### config.mk
export PLATFORM = ihp-sg13g2
export DESIGN_NAME = fifo_read_drain
export DESIGN_NICKNAME = d
export VERILOG_FILES = /design/src/rtl/fifo_read_drain.sv
export SDC_FILE = /design/constraint.sdc
export NUM_CORES = 1
export LEC_CHECK = 0
export ABC_AREA = 1
export BUFFER_PORTS_ARGS = -buffer_cell sg13g2_buf_2
export CAP_MARGIN = 20
export CORE_MARGIN = 20
export CORE_UTILIZATION = 35
export CTS_BUF_LIST = sg13g2_buf_8
export DETAILED_ROUTE_END_ITERATION = 16
export PLACE_DENSITY_LB_ADDON = 0.2
export SETUP_SLACK_MARGIN = 0.05
export SLEW_MARGIN = 10
export SYNTH_ARGS = -nofsm -noshare
export SYNTH_HDL_FRONTEND = slang
export SYNTH_SLANG_ARGS = --single-unit
### constraint.sdc
create_clock -name read_clk -period 2.8 [get_ports read_clk]
set_input_delay 0 -clock read_clk [delete_from_list [all_inputs] [get_ports read_clk]]
set_output_delay 0 -clock read_clk [all_outputs]
set_load 0.1 [all_outputs]
### src/rtl/fifo_read_drain.sv
// rtl/fifo_read_drain.sv - FIFO read-side drain into a 2-entry skid buffer with registered valid/ready output
// Optional word_count transfer counter compiled in with `define FIFO_RD_STATS_EN.
module fifo_read_drain #(
  parameter int DATA_WIDTH = 8,
  parameter int CNT_WIDTH  = 16
) (
  input  logic                  read_clk,
  input  logic                  reset,
  input  logic                  mem_empty,
  input  logic [DATA_WIDTH-1:0] fifo_out,
  output logic                  read_en,
  input  logic                  flush,
  output logic [DATA_WIDTH-1:0] data_out,
  output logic                  data_valid,
  input  logic                  data_ready
`ifdef FIFO_RD_STATS_EN
  ,
  output logic [CNT_WIDTH-1:0]  word_count
`endif
);

  typedef enum logic {RUN, DRAIN} state_t;

  state_t                state_q, state_d;
  logic                  inflight;
  logic [1:0]            occ, occ_d, occ_after_pop;
  logic [DATA_WIDTH-1:0] ent0, ent1;
  logic                  valid_q;
  logic                  pop, arrive, room;

  assign data_out   = ent0;
  assign data_valid = valid_q;

  always_comb begin
    pop           = valid_q && data_ready;
    arrive        = inflight && (state_q == RUN) && !flush;
    occ_after_pop = occ - {1'b0, pop};
    // Outstanding words (buffered + in flight) after this cycle's pop must leave a free slot.
    room          = ({1'b0, occ} + {2'b00, inflight}) < (3'd2 + {2'b00, pop});
    read_en       = !reset && !flush && (state_q == RUN) && !mem_empty && room;

    state_d = state_q;
    if (flush) begin
      state_d = DRAIN;
    end else if ((state_q == DRAIN) && !inflight) begin
      state_d = RUN;
    end

    occ_d = occ;
    if (flush) begin
      occ_d = 2'd0;
    end else begin
      occ_d = occ_after_pop + {1'b0, arrive};
    end
  end

  always_ff @(posedge read_clk) begin
    if (reset) begin
      state_q  <= RUN;
      inflight <= 1'b0;
      occ      <= 2'd0;
      valid_q  <= 1'b0;
      ent0     <= '0;
      ent1     <= '0;
    end else begin
      state_q  <= state_d;
      inflight <= read_en;
      occ      <= occ_d;
      valid_q  <= (occ_d != 2'd0);
      if (!flush) begin
        if (pop) begin
          ent0 <= ent1;
        end
        // Arrival lands behind whatever survives the pop; a later write to ent0 overrides the shift.
        if (arrive) begin
          if (occ_after_pop == 2'd0) begin
            ent0 <= fifo_out;
          end else begin
            ent1 <= fifo_out;
          end
        end
      end
    end
  end

`ifdef FIFO_RD_STATS_EN
  always_ff @(posedge read_clk) begin
    if (reset) begin
      word_count <= '0;
    end else if (pop) begin
      word_count <= word_count + 1'b1;
    end
  end
`endif

endmodule

Word-level counts from Yosys, hierarchy flattened
Index checks and enable logic that the tools add are counted.
{ "op_classes": {"bitwise_logic": 3, "reduce_logical": 16, "shifts": 0, "n_div": 0, "magnitude_cmp": 1, "addsub": 4, "n_eq_ne": 0, "mul": 0, "mux": 6} }
{ "ops": {"columns": ["op", "n"], "rows": [
  ["$mux W8", 3],
  ["$logic_and A1 B1 Y1", 8],
  ["$logic_not A1 Y1", 4],
  ["$reduce_bool A2 Y1", 2],
  ["$add A2 B1 Y3", 1],
  ["$add A2 B1 Y3 const A", 1],
  ["$lt A3 B3 Y1", 1],
  ["$not A1 Y1", 3],
  ["$reduce_and A3 Y1", 1],
  ["$add A2 B1 Y2", 1],
  ["$logic_not A2 Y1", 1],
  ["$mux W1", 2],
  ["$mux W2", 1],
  ["$sub A2 B1 Y2", 1]
]} }
{ "word_totals": {"latch_bits": 0, "mem_count": 0, "word_cells": 36, "out_inout_bits": 10, "inputBits": 13, "reg_bits": 21, "romBits": 0, "mem_bits_rw": 0} }

Longest topological paths before layout
Gate-level depths: netlist of the first run.
{ "logic_depth": {"word_depth": 6, "depth_mapped": 10, "ltp_nobuf": 8} }

Worst setup path after synthesis of the first run
OpenSTA, ideal clock, no wires.
{ "synth_timing": {"kind": "register -> output", "startpoint": "reg valid_q (netlist: data_valid)", "endpoint": "out read_en", "t_arrival_ns": 2.121, "required_ns": 2.800, "n_path_buf": 0, "setup_slack_ns": 0.679, "path_stages_with_launch": 4, "cell_sequence": "dfrbpq_1 > nand3_1 > and2_1 > nor4_1"} }
{ "synth_via": {"elab_chain_len": 4} }
{ "synth_lines": {"columns": ["element", "line_no", "source"], "rows": [
  ["from (decl)", "28", "logic valid_q;"],
  ["from (signal assigned)", "69", "valid_q <= (occ_d != 2'd0);"],
  ["$logic_and A1 B1 Y1", "35", "pop = valid_q && data_ready;"],
  ["$add A2 B1 Y3", "39", "room = ({1'b0, occ} + {2'b00, inflight}) < (3'd2 + {2'b00, pop});"],
  ["$lt A3 B3 Y1", "39", null],
  ["$logic_and A1 B1 Y1", "40", "read_en = !reset && !flush && (state_q == RUN) && !mem_empty && room;"],
  ["to (decl)", "11", "output logic read_en,"]
]} }
No other way between the ends.

Final worst setup path of the first run
{ "layout_timing": {"startpoint": "reg valid_q (netlist: data_valid)", "endpoint": "reg ent0[5] (netlist: data_out[5])"} }
{ "layout_via": {"elab_chain_len": 5, "elab_cells_between_ends": 6, "cone_classes": "add/sub (1); mux (3); reduce/logical (2)"} }
{ "layout_lines": {"columns": ["element", "line_no", "source"], "rows": [
  ["$logic_and A1 B1 Y1 *", "35", null],
  ["$sub A2 B1 Y2", "37", "occ_after_pop = occ - {1'b0, pop};"],
  ["$logic_not A2 Y1", "76", "if (occ_after_pop == 2'd0) begin"],
  ["$mux W8", "76", null],
  ["$mux W8 *", "75", "if (arrive) begin"],
  ["to (signal assigned)", "72", "ent0 <= ent1;"],
  ["to (signal assigned)", "77", "ent0 <= fifo_out;"],
  ["to (decl)", "27", "logic [DATA_WIDTH-1:0] ent0, ent1;"]
]} }
Every way passes the cells marked *; elsewhere a longest branch is shown, timed or not.
A chain may end at the register's enable or synchronous reset.

==> impl_metrics.env, run 1 <==
export IMPL_gp_congestion=0.4787
export IMPL_layout_drive_gt1_share=0.1952
export IMPL_antenna_found_initial=0
export IMPL_wl_um=3458
export IMPL_cp_required_ns=2.82
export IMPL_tap_cells=0
export IMPL_clkTransAtPathRegs_ns=0.03
export IMPL_drt_pass1_iter_count=4
export IMPL_drc=0
export IMPL_endpoint_kind="register"
export IMPL_area_delta_synth_final_pct=21.74
export IMPL_path_class="reg -> reg"
export IMPL_max_freq_ghz=0.7887
export IMPL_setup_viol_count_final=0
export IMPL_num_antenna_cells=0
export IMPL_viasPerCell=4.681
export IMPL_ys_seq_area_frac=0.4777
export IMPL_dpl_hpwl_um=2887
export IMPL_hold_viol=0
export IMPL_synth_ff_type="dfrbpq_1"
export IMPL_grt_usage=0.03772
export IMPL_io_buffers=22
export IMPL_cp_max_fo=8
export IMPL_avgSynthCellArea_um2=13.81
export IMPL_grt_overflow=0
export IMPL_synth_top_cell_area_share=0.4777
export IMPL_synth_common_cells="inv_1 (28), nand2_1 (23), nor2_1 (23), dfrbpq_1 (21), o21ai_1 (17)"
export IMPL_worst_pin_slew_ns=0.2203
export IMPL_period_share=0.4528
export IMPL_synth_top_cell_by_area="dfrbpq_1"
export IMPL_period_needed_ns=1.268
export IMPL_yosys_warnings=1
export IMPL_ios=23
export IMPL_grt_pass1_wl_um=5860
export IMPL_num_rows=20
export IMPL_fanout_violations=0
export IMPL_cts_htree_levels=2
export IMPL_clock_sinks=21
export IMPL_fp_dieW_um=118.4
export IMPL_synth_most_common_cell="inv_1"
export IMPL_hold_class="in -> reg"
export IMPL_cts_resized=0
export IMPL_dr_wl_metal3_um=1440
export IMPL_fp_coreArea_mm2=0.005915
export IMPL_grt_pass1_vias=1038
export IMPL_initial_core_util=0.3641
export IMPL_max_cap_violations=0
export IMPL_relSlewSlack=0.9121
export IMPL_dp_cells=200
export IMPL_crit_arrival_ns=1.28
export IMPL_power_per_cell_area_mw_per_mm2=256.4
export IMPL_route_antenna_remaining_nets=0
export IMPL_metal2Wirelength_um=1969
export IMPL_post_cts_setup_buffer_count=0
export IMPL_synth_cell_type_count=23
export IMPL_cts_root_buffer="buf_8"
export IMPL_fin_nets=222
export IMPL_ctsLongestPathBuffers=2
export IMPL_status="finished clean"
export IMPL_ys_top_cells_by_area="dfrbpq_1 (48%), nand2_1 (7.8%), nor2_1 (7.8%), o21ai_1 (7.2%), inv_1 (7.1%)"
export IMPL_cp_start_kind="register"
export IMPL_finalSetupTns_ns=0
export IMPL_finalNonFillerCells=210
export IMPL_clk_latency_ns=0.14
export IMPL_ir_drop_mv=1.605
export IMPL_ctsHoldBuffers=2
export IMPL_first_iter_violations=38
export IMPL_cts_tree="built"
export IMPL_drv_slew=0
export IMPL_via_count=983
export IMPL_grt_max_degree=9
export IMPL_numCtsBuffers=5
export IMPL_syn_inst=156
export IMPL_dieArea_mm2=0.01403
export IMPL_routedWlPerCell_um=16.47
export IMPL_rsz0062_at_grt="false"
export IMPL_synth_seq_cells=21
export IMPL_p_leak_nw=213.1
export IMPL_wl_metal4_um=49
export IMPL_clock_skew_ns=0.002438
export IMPL_syn_cell_area_mm2=0.002154
export IMPL_fp_dieH_um=118.4
==> power breakdown <==
part / total [mW] / switching [mW] / internal [mW]
combinational: 0.0461 / 0.0320 / 0.0141
sequential: 0.415 / 0.00198 / 0.413
clock: 0.211 / 0.0763 / 0.135
total: 0.672 / 0.110 / 0.562
==> layout make-up <==
type	instances	area (um^2)
sequential	21	1029
fill	386	3293
tie	21	152.4
clock buffer	5	117.9
multi-input combinational	97	838.3
inverter	30	170.6
timing repair buffer	33	297.6
clock inverter	3	16.33
==> through the flow <==
stage / hold WS [ns] / setup slack, ns / power (mW) / instance area [um^2] / utilization
after floorplan: 0.05272 / 0.6795 / 0.4498 / 2299 / -
after global placement: 0.1307 / 1.575 / 0.4620 / 2455 / 0.4150
after detailed placement: 0.1353 / 1.540 / 0.4628 / 2455 / 0.4150
after CTS: 0.06683 / 1.519 / 0.6780 / 2622 / 0.4433
after global routing: 0.07988 / 1.378 / 0.6945 / 2622 / 0.4433
final: 0.07133 / 1.532 / 0.6723 / 2622 / 0.4433
==> sequential cells by signal, indices dropped and copies added (netlist names) <==
name and flops:
ent1 8, inflight 1, data_valid 1, occ 2
state_q 1, data_out 8
==> path summary, 6_finish.rpt <==
kind | from | end | slack (ns) | depth (start not counted)
worst max register to register | data_valid | data_out[5] | 1.53 | 10
worst min-delay path | fifo_out[6] | ent1[6] | 0.07 | 3
worst min register to register | ent1[6] | ent1[6] | 0.29 | 2
worst max-delay path | data_valid | data_out[5] | 1.53 | 10
==> cell families after synthesis <==
group	after synthesis	synth area share
AOI/OAI and AO/OA	28	0.1179
xor gates and xnor gates	1	0.006740
buffers and inverters	37	0.1297
DFF	21	0.4777
other	1	0.003370
and+or+nand+nor	68	0.2645
==> per-layer routing <==
layer   global-route usage  part of all wire  vias up
Metal4                   0             0.014        0
Metal2             0.09932              0.57      389
Metal1                   -                 -      581
Metal3             0.05708              0.42       13
Metal5                   0                 0        -
==> worst max-delay path, cell delays in order (launching register included) <==
cell	delay, ns
dfrbpq_1	0.20
nand2_2	0.09
a21oi_1	0.12
nand3_1	0.15
nand2_2	0.05
nand2_2	0.08
buf_1	0.12
buf_1	0.16
nand2_1	0.06
nand2_1	0.05
nor2_1	0.06
==> cells in the final DEF, fill, tap and decap left out <==
cell	instances
nor3_2	1
buf_8	5
tiehi	21
dlygate4sd3_1	2
nor2_2	2
inv_1	31
buf_2	22
inv_2	1
nand2b_1	2
inv_4	1
buf_1	9
nand2_2	9
xor2_1	1
nor4_1	2
nor2_1	23
nand2_1	23
nand4_1	1
o21ai_1	17
dfrbpq_1	21
nor3_1	1
a21oi_1	11
and2_1	1
nand3b_1	1
nand3_1	2
(Power assumes the default switching activity.)
==> inputs of run 2 (changes only) <==
==> constraint.sdc (replaced) <==
create_clock -name read_clk -period 1.1 [get_ports read_clk]
set_input_delay 0 -clock read_clk [delete_from_list [all_inputs] [get_ports read_clk]]
set_output_delay 0 -clock read_clk [all_outputs]
set_load 0.1 [all_outputs]
==> impl_metrics.env, run 2 (same netlist as run 1, synthesis figures left out) <==
export IMPL_p_leak_nw=199.6
export IMPL_final_cell_mix="inv_1 (30), buf_2 (25), nand2_1 (22)"
export IMPL_grt_pass1_vias=1103
export IMPL_clock_skew_ns=0.001781
export IMPL_grt_usage=0.03934
export IMPL_rsz0062_at_grt="true"
export IMPL_cp_max_fo=8
export IMPL_initial_core_util=0.3641
export IMPL_grt_pass1_wl_um=6012
export IMPL_slowest_stage="dfrbpq_2"
export IMPL_dp_cells=205
export IMPL_num_rows=20
export IMPL_dr_wl_metal3_um=1571
export IMPL_dpl_hpwl_um=2877
export IMPL_power_per_cell_area_mw_per_mm2=604.7
export IMPL_ios=23
export IMPL_gp_congestion=0.4763
export IMPL_endpoint_kind="register"
export IMPL_worst_pin_slew_ns=0.2166
export IMPL_cp_num_buf_inv=4
export IMPL_finalNonFillerCells=227
export IMPL_cts_htree_levels=2
export IMPL_fp_coreArea_mm2=0.005915
export IMPL_route_antenna_remaining_nets=0
export IMPL_fin_nets=239
export IMPL_io_buffers=22
export IMPL_crit_arrival_ns=1.07
export IMPL_viasPerCell=4.731
export IMPL_first_iter_violations=54
export IMPL_relSlewSlack=0.9136
export IMPL_routedWlPerCell_um=16.11
export IMPL_crit_path_cell_trace="inv_2 > nand3_1 > buf_4 > nand2_2 > o21ai_1 > buf_2 > buf_1 > a21oi_1"
export IMPL_fanout_violations=0
export IMPL_fp_dieW_um=118.4
export IMPL_layout_drive_gt1_share=0.2863
export IMPL_ctsLongestPathBuffers=2
export IMPL_n_fill_cell=384
export IMPL_period_share=0.9557
export IMPL_hold_viol=0
export IMPL_cts_root_buffer="buf_8"
export IMPL_drv_slew=0
export IMPL_path_class="reg -> reg"
export IMPL_hold_class="in -> reg"
export IMPL_crit_family="buffers and inverters"
export IMPL_period_needed_ns=1.051
export IMPL_fin_util=0.4856
export IMPL_antenna_found_initial=0
export IMPL_dieArea_mm2=0.01403
export IMPL_max_freq_ghz=0.9512
export IMPL_drt_pass1_iter_count=4
export IMPL_clkTransAtPathRegs_ns=0.03
export IMPL_status="finished clean"
export IMPL_wl_metal4_um=42
export IMPL_mostFrequentLayoutCell="inv_1"
export IMPL_num_antenna_cells=0
export IMPL_drc=0
export IMPL_tap_cells=0
export IMPL_max_cap_violations=0
export IMPL_cp_required_ns=1.12
export IMPL_clk_latency_ns=0.14
export IMPL_grt_max_degree=9
export IMPL_cp_start_kind="register"
export IMPL_fp_dieH_um=118.4
export IMPL_metal2Wirelength_um=2044
export IMPL_via_count=1074
export IMPL_setup_viol_count_final=0
export IMPL_critical_path_max_stage_delay_ns=0.19
export IMPL_grt_overflow=0
export IMPL_clock_sinks=21
export IMPL_area_delta_synth_final_pct=33.36
export IMPL_ir_drop_mv=3.423
export IMPL_wl_um=3658
export IMPL_numCtsBuffers=5
export IMPL_cts_tree="built"
## run 2: cell types whose count changed in the layout (fill, tap and decap cells not counted), moves of 2 or more
cell,change
nor2_1,-7
dfrbpq_1,-2
buf_8,+3
buf_4,+4
buf_1,+8
nor2_2,+7
buf_2,+3
dfrbpq_2,+2
## run 2: per-layer routing
metal,global-route usage,part of all wire,vias to the layer above
Metal5,0,0,-
Metal2,0.1003,0.56,451
Metal4,0,0.011,0
Metal3,0.06194,0.43,10
Metal1,-,-,613
## run 2: path summary, 6_finish.rpt
path,from,end,slack (ns),cells after the start
max,occ[0],ent1[6],0.05,8
min,mem_empty,inflight,0.007,2
max reg2reg,occ[0],ent1[6],0.05,8
min reg2reg,ent1[5],ent1[5],0.29,2
## run 2: timing repair
item	4_1_cts	5_1_grt
endpoints found under the setup margin	11	19
hold buffers	1	0
setup buffers	3	10
pin swaps	2	6
endpoints found under the hold margin	1	0
gates resized for setup	7	7
## run 2: worst register-to-register path: stages (launching register included)
cell and delay [ns]:
dfrbpq_2 0.19, inv_2 0.02, nand3_1 0.04, buf_4 0.10, nand2_2 0.06, o21ai_1 0.18, buf_2 0.17, buf_1 0.10
a21oi_1 0.07
## run 2: final cells by class
class,instances,area (um^2),share of cell area
Tie cell,21,152.4,0.05306
Sequential cell,21,1032,0.3594
Inverter,30,172.4,0.06001
Multi-Input combinational cell,97,885.4,0.3083
Timing Repair Buffer,50,495.3,0.1725
Clock buffer,5,117.9,0.04106
Clock inverter,3,16.33,0.005685
## run 2: where the power goes
group | total (mW) | switching (mW) | internal (mW)
clock | 0.550 | 0.207 | 0.343
sequential | 1.06 | 0.00479 | 1.05
combinational | 0.130 | 0.0851 | 0.0450
## run 2: stage by stage
step | hold slack [ns] | area (um^2) | setup slack, ns | TNS [ns] | power, mW
6_report | 0.006925 | 2872 | 0.04869 | 0 | 1.737
2_1_floorplan | 0.05272 | 2339 | -0.2707 | -0.5732 | 1.147
4_1_cts | 0.003400 | 2747 | 0.05539 | 0 | 1.744
3_5_place_dp | 0.1330 | 2549 | -0.01359 | -0.01359 | 1.183
5_1_grt | 0.001499 | 2872 | -0.02914 | -0.1502 | 1.798
3_3_place_gp | 0.1322 | 2549 | 0.05387 | 0 | 1.181
==> inputs of run 3 (changes only) <==
--- a/config.mk
+++ b/config.mk
@@ -8,7 +8,7 @@
 export ABC_AREA = 1
 export BUFFER_PORTS_ARGS = -buffer_cell sg13g2_buf_2
 export CAP_MARGIN = 20
-export CORE_MARGIN = 20
+export CORE_MARGIN = 17
 export CORE_UTILIZATION = 35
 export CTS_BUF_LIST = sg13g2_buf_8
 export DETAILED_ROUTE_END_ITERATION = 16
==> impl_metrics.env, run 3 (same netlist as run 1, synthesis figures left out) <==
export IMPL_clock_skew_ns=0.003732
export IMPL_dieArea_mm2=0.01264
export IMPL_cts_tree="built"
export IMPL_grt_max_degree=9
export IMPL_power_per_cell_area_mw_per_mm2=617.7
export IMPL_num_antenna_cells=0
export IMPL_grt_overflow=0
export IMPL_p_leak_nw=201.1
export IMPL_fp_dieW_um=112.4
export IMPL_ios=23
export IMPL_slowest_stage="dfrbpq_2"
export IMPL_crit_arrival_ns=1.02
export IMPL_cts_root_buffer="buf_8"
export IMPL_first_iter_violations=51
export IMPL_relSlewSlack=0.9141
export IMPL_final_cell_mix="inv_1 (31), buf_2 (26), tiehi (21)"
export IMPL_whs_ns=0.005812
export IMPL_gp_congestion=0.4632
export IMPL_routedWlPerCell_um=16.43
export IMPL_max_freq_ghz=0.9995
export IMPL_dpl_hpwl_um=2827
export IMPL_hold_class="in -> reg"
export IMPL_setup_viol_count_final=0
export IMPL_grt_pass1_wl_um=5673
export IMPL_antenna_found_initial=0
export IMPL_cts_htree_levels=2
export IMPL_max_cap_violations=0
export IMPL_fin_util=0.4784
export IMPL_grt_pass1_vias=1052
export IMPL_mostFrequentLayoutCell="inv_1"
export IMPL_fp_dieH_um=112.4
export IMPL_critical_path_max_stage_delay_ns=0.19
export IMPL_grt_usage=0.04090
export IMPL_endpoint_kind="register"
export IMPL_hold_viol=0
export IMPL_p_total_mw=1.737
export IMPL_clkTransAtPathRegs_ns=0.03
export IMPL_drc=0
export IMPL_cp_start_kind="register"
export IMPL_num_rows=20
export IMPL_drv_slew=0
export IMPL_layout_drive_gt1_share=0.2864
export IMPL_worst_pin_slew_ns=0.2154
export IMPL_via_count=1036
export IMPL_status="finished clean"
export IMPL_tap_cells=0
export IMPL_n_fill_cell=387
export IMPL_clock_sinks=21
export IMPL_ctsLongestPathBuffers=2
export IMPL_crit_path_cell_trace="nand2_2 > a21oi_2 > nand3_1 > buf_2 > o21ai_1 > nor2_2 > nor2_1"
export IMPL_wl_um=3615
export IMPL_ir_drop_mv=6.846
export IMPL_initial_core_util=0.3664
export IMPL_period_needed_ns=1.000
export IMPL_hold_depth=2
export IMPL_viasPerCell=4.709
export IMPL_clk_latency_ns=0.14
export IMPL_fp_coreArea_mm2=0.005879
export IMPL_fin_nets=232
export IMPL_rsz0062_at_grt="true"
export IMPL_period_share=0.9095
export IMPL_area_delta_synth_final_pct=30.58
export IMPL_path_class="reg -> reg"
export IMPL_numCtsBuffers=5
export IMPL_io_buffers=22
export IMPL_rr_worst_depth=7
export IMPL_route_antenna_remaining_nets=0
export IMPL_cp_max_fo=8
export IMPL_cp_required_ns=1.12
export IMPL_drt_pass1_iter_count=4
export IMPL_fanout_violations=0
-- run 3: layer usage --
layer / routed length (um) / track usage / vias up / part of all wire
Metal1: - / - / 597 / -
Metal2: 2031 / 0.1008 / 431 / 0.56
Metal3: 1528 / 0.06674 / 8 / 0.42
Metal4: 55 / 0 / 0 / 0.015
Metal5: 0 / 0 / - / 0
-- run 3: timing repair --
action                     CTS  global route
resized for setup            4             7
setup buffers                0             9
hold buffers                 2             0
setup endpoints to repair    8            16
pin swaps                    1             5
hold endpoints to repair     2             0
gates cloned                 0             0
-- run 3: power breakdown --
| group | internal, mW | total [mW] | switching (mW) |
|---|---|---|---|
| registers | 1.05 | 1.06 | 0.00514 |
| logic | 0.0440 | 0.130 | 0.0860 |
| clock network | 0.343 | 0.550 | 0.207 |
-- run 3: area by class of cell --
type                            instances  area (um^2)  share of cell area
Multi-Input combinational cell         97        887.2              0.3155
Clock inverter                          3        16.33            0.005806
Tie cell                               21        152.4             0.05419
Inverter                               30        170.6             0.06065
Clock buffer                            5        117.9             0.04194
Timing Repair Buffer                   43        433.6              0.1542
Sequential cell                        21         1034              0.3677
-- run 3: per-stage QoR --
stage	std cells	worst slack [ns]	instance area, um^2	setup TNS, ns
global placement	201	0.04034	2537	0
detailed placement	201	0.02067	2537	0
floorplan	176	-0.2707	2339	-0.5732
finish	220	0.09950	2812	0
CTS	211	0.05302	2722	0
global route	220	-0.01643	2812	-0.04591
-- run 3: path summary, 6_finish.rpt --
kind | from | to | slack (ns)
min | reset | occ[0] | 0.006
min reg2reg | ent1[2] | ent1[2] | 0.29
max | data_valid | data_out[2] | 0.1
max reg2reg | data_valid | data_out[2] | 0.1
-- run 3: critical path: cells and delay by family (launching register included) --
kind | cells | cell delay (ns)
flip-flops | 1 | 0.19
buffers and inverters | 1 | 0.15
AND/OR/NAND/NOR | 4 | 0.32
AO/OA/AOI/OAI | 2 | 0.20
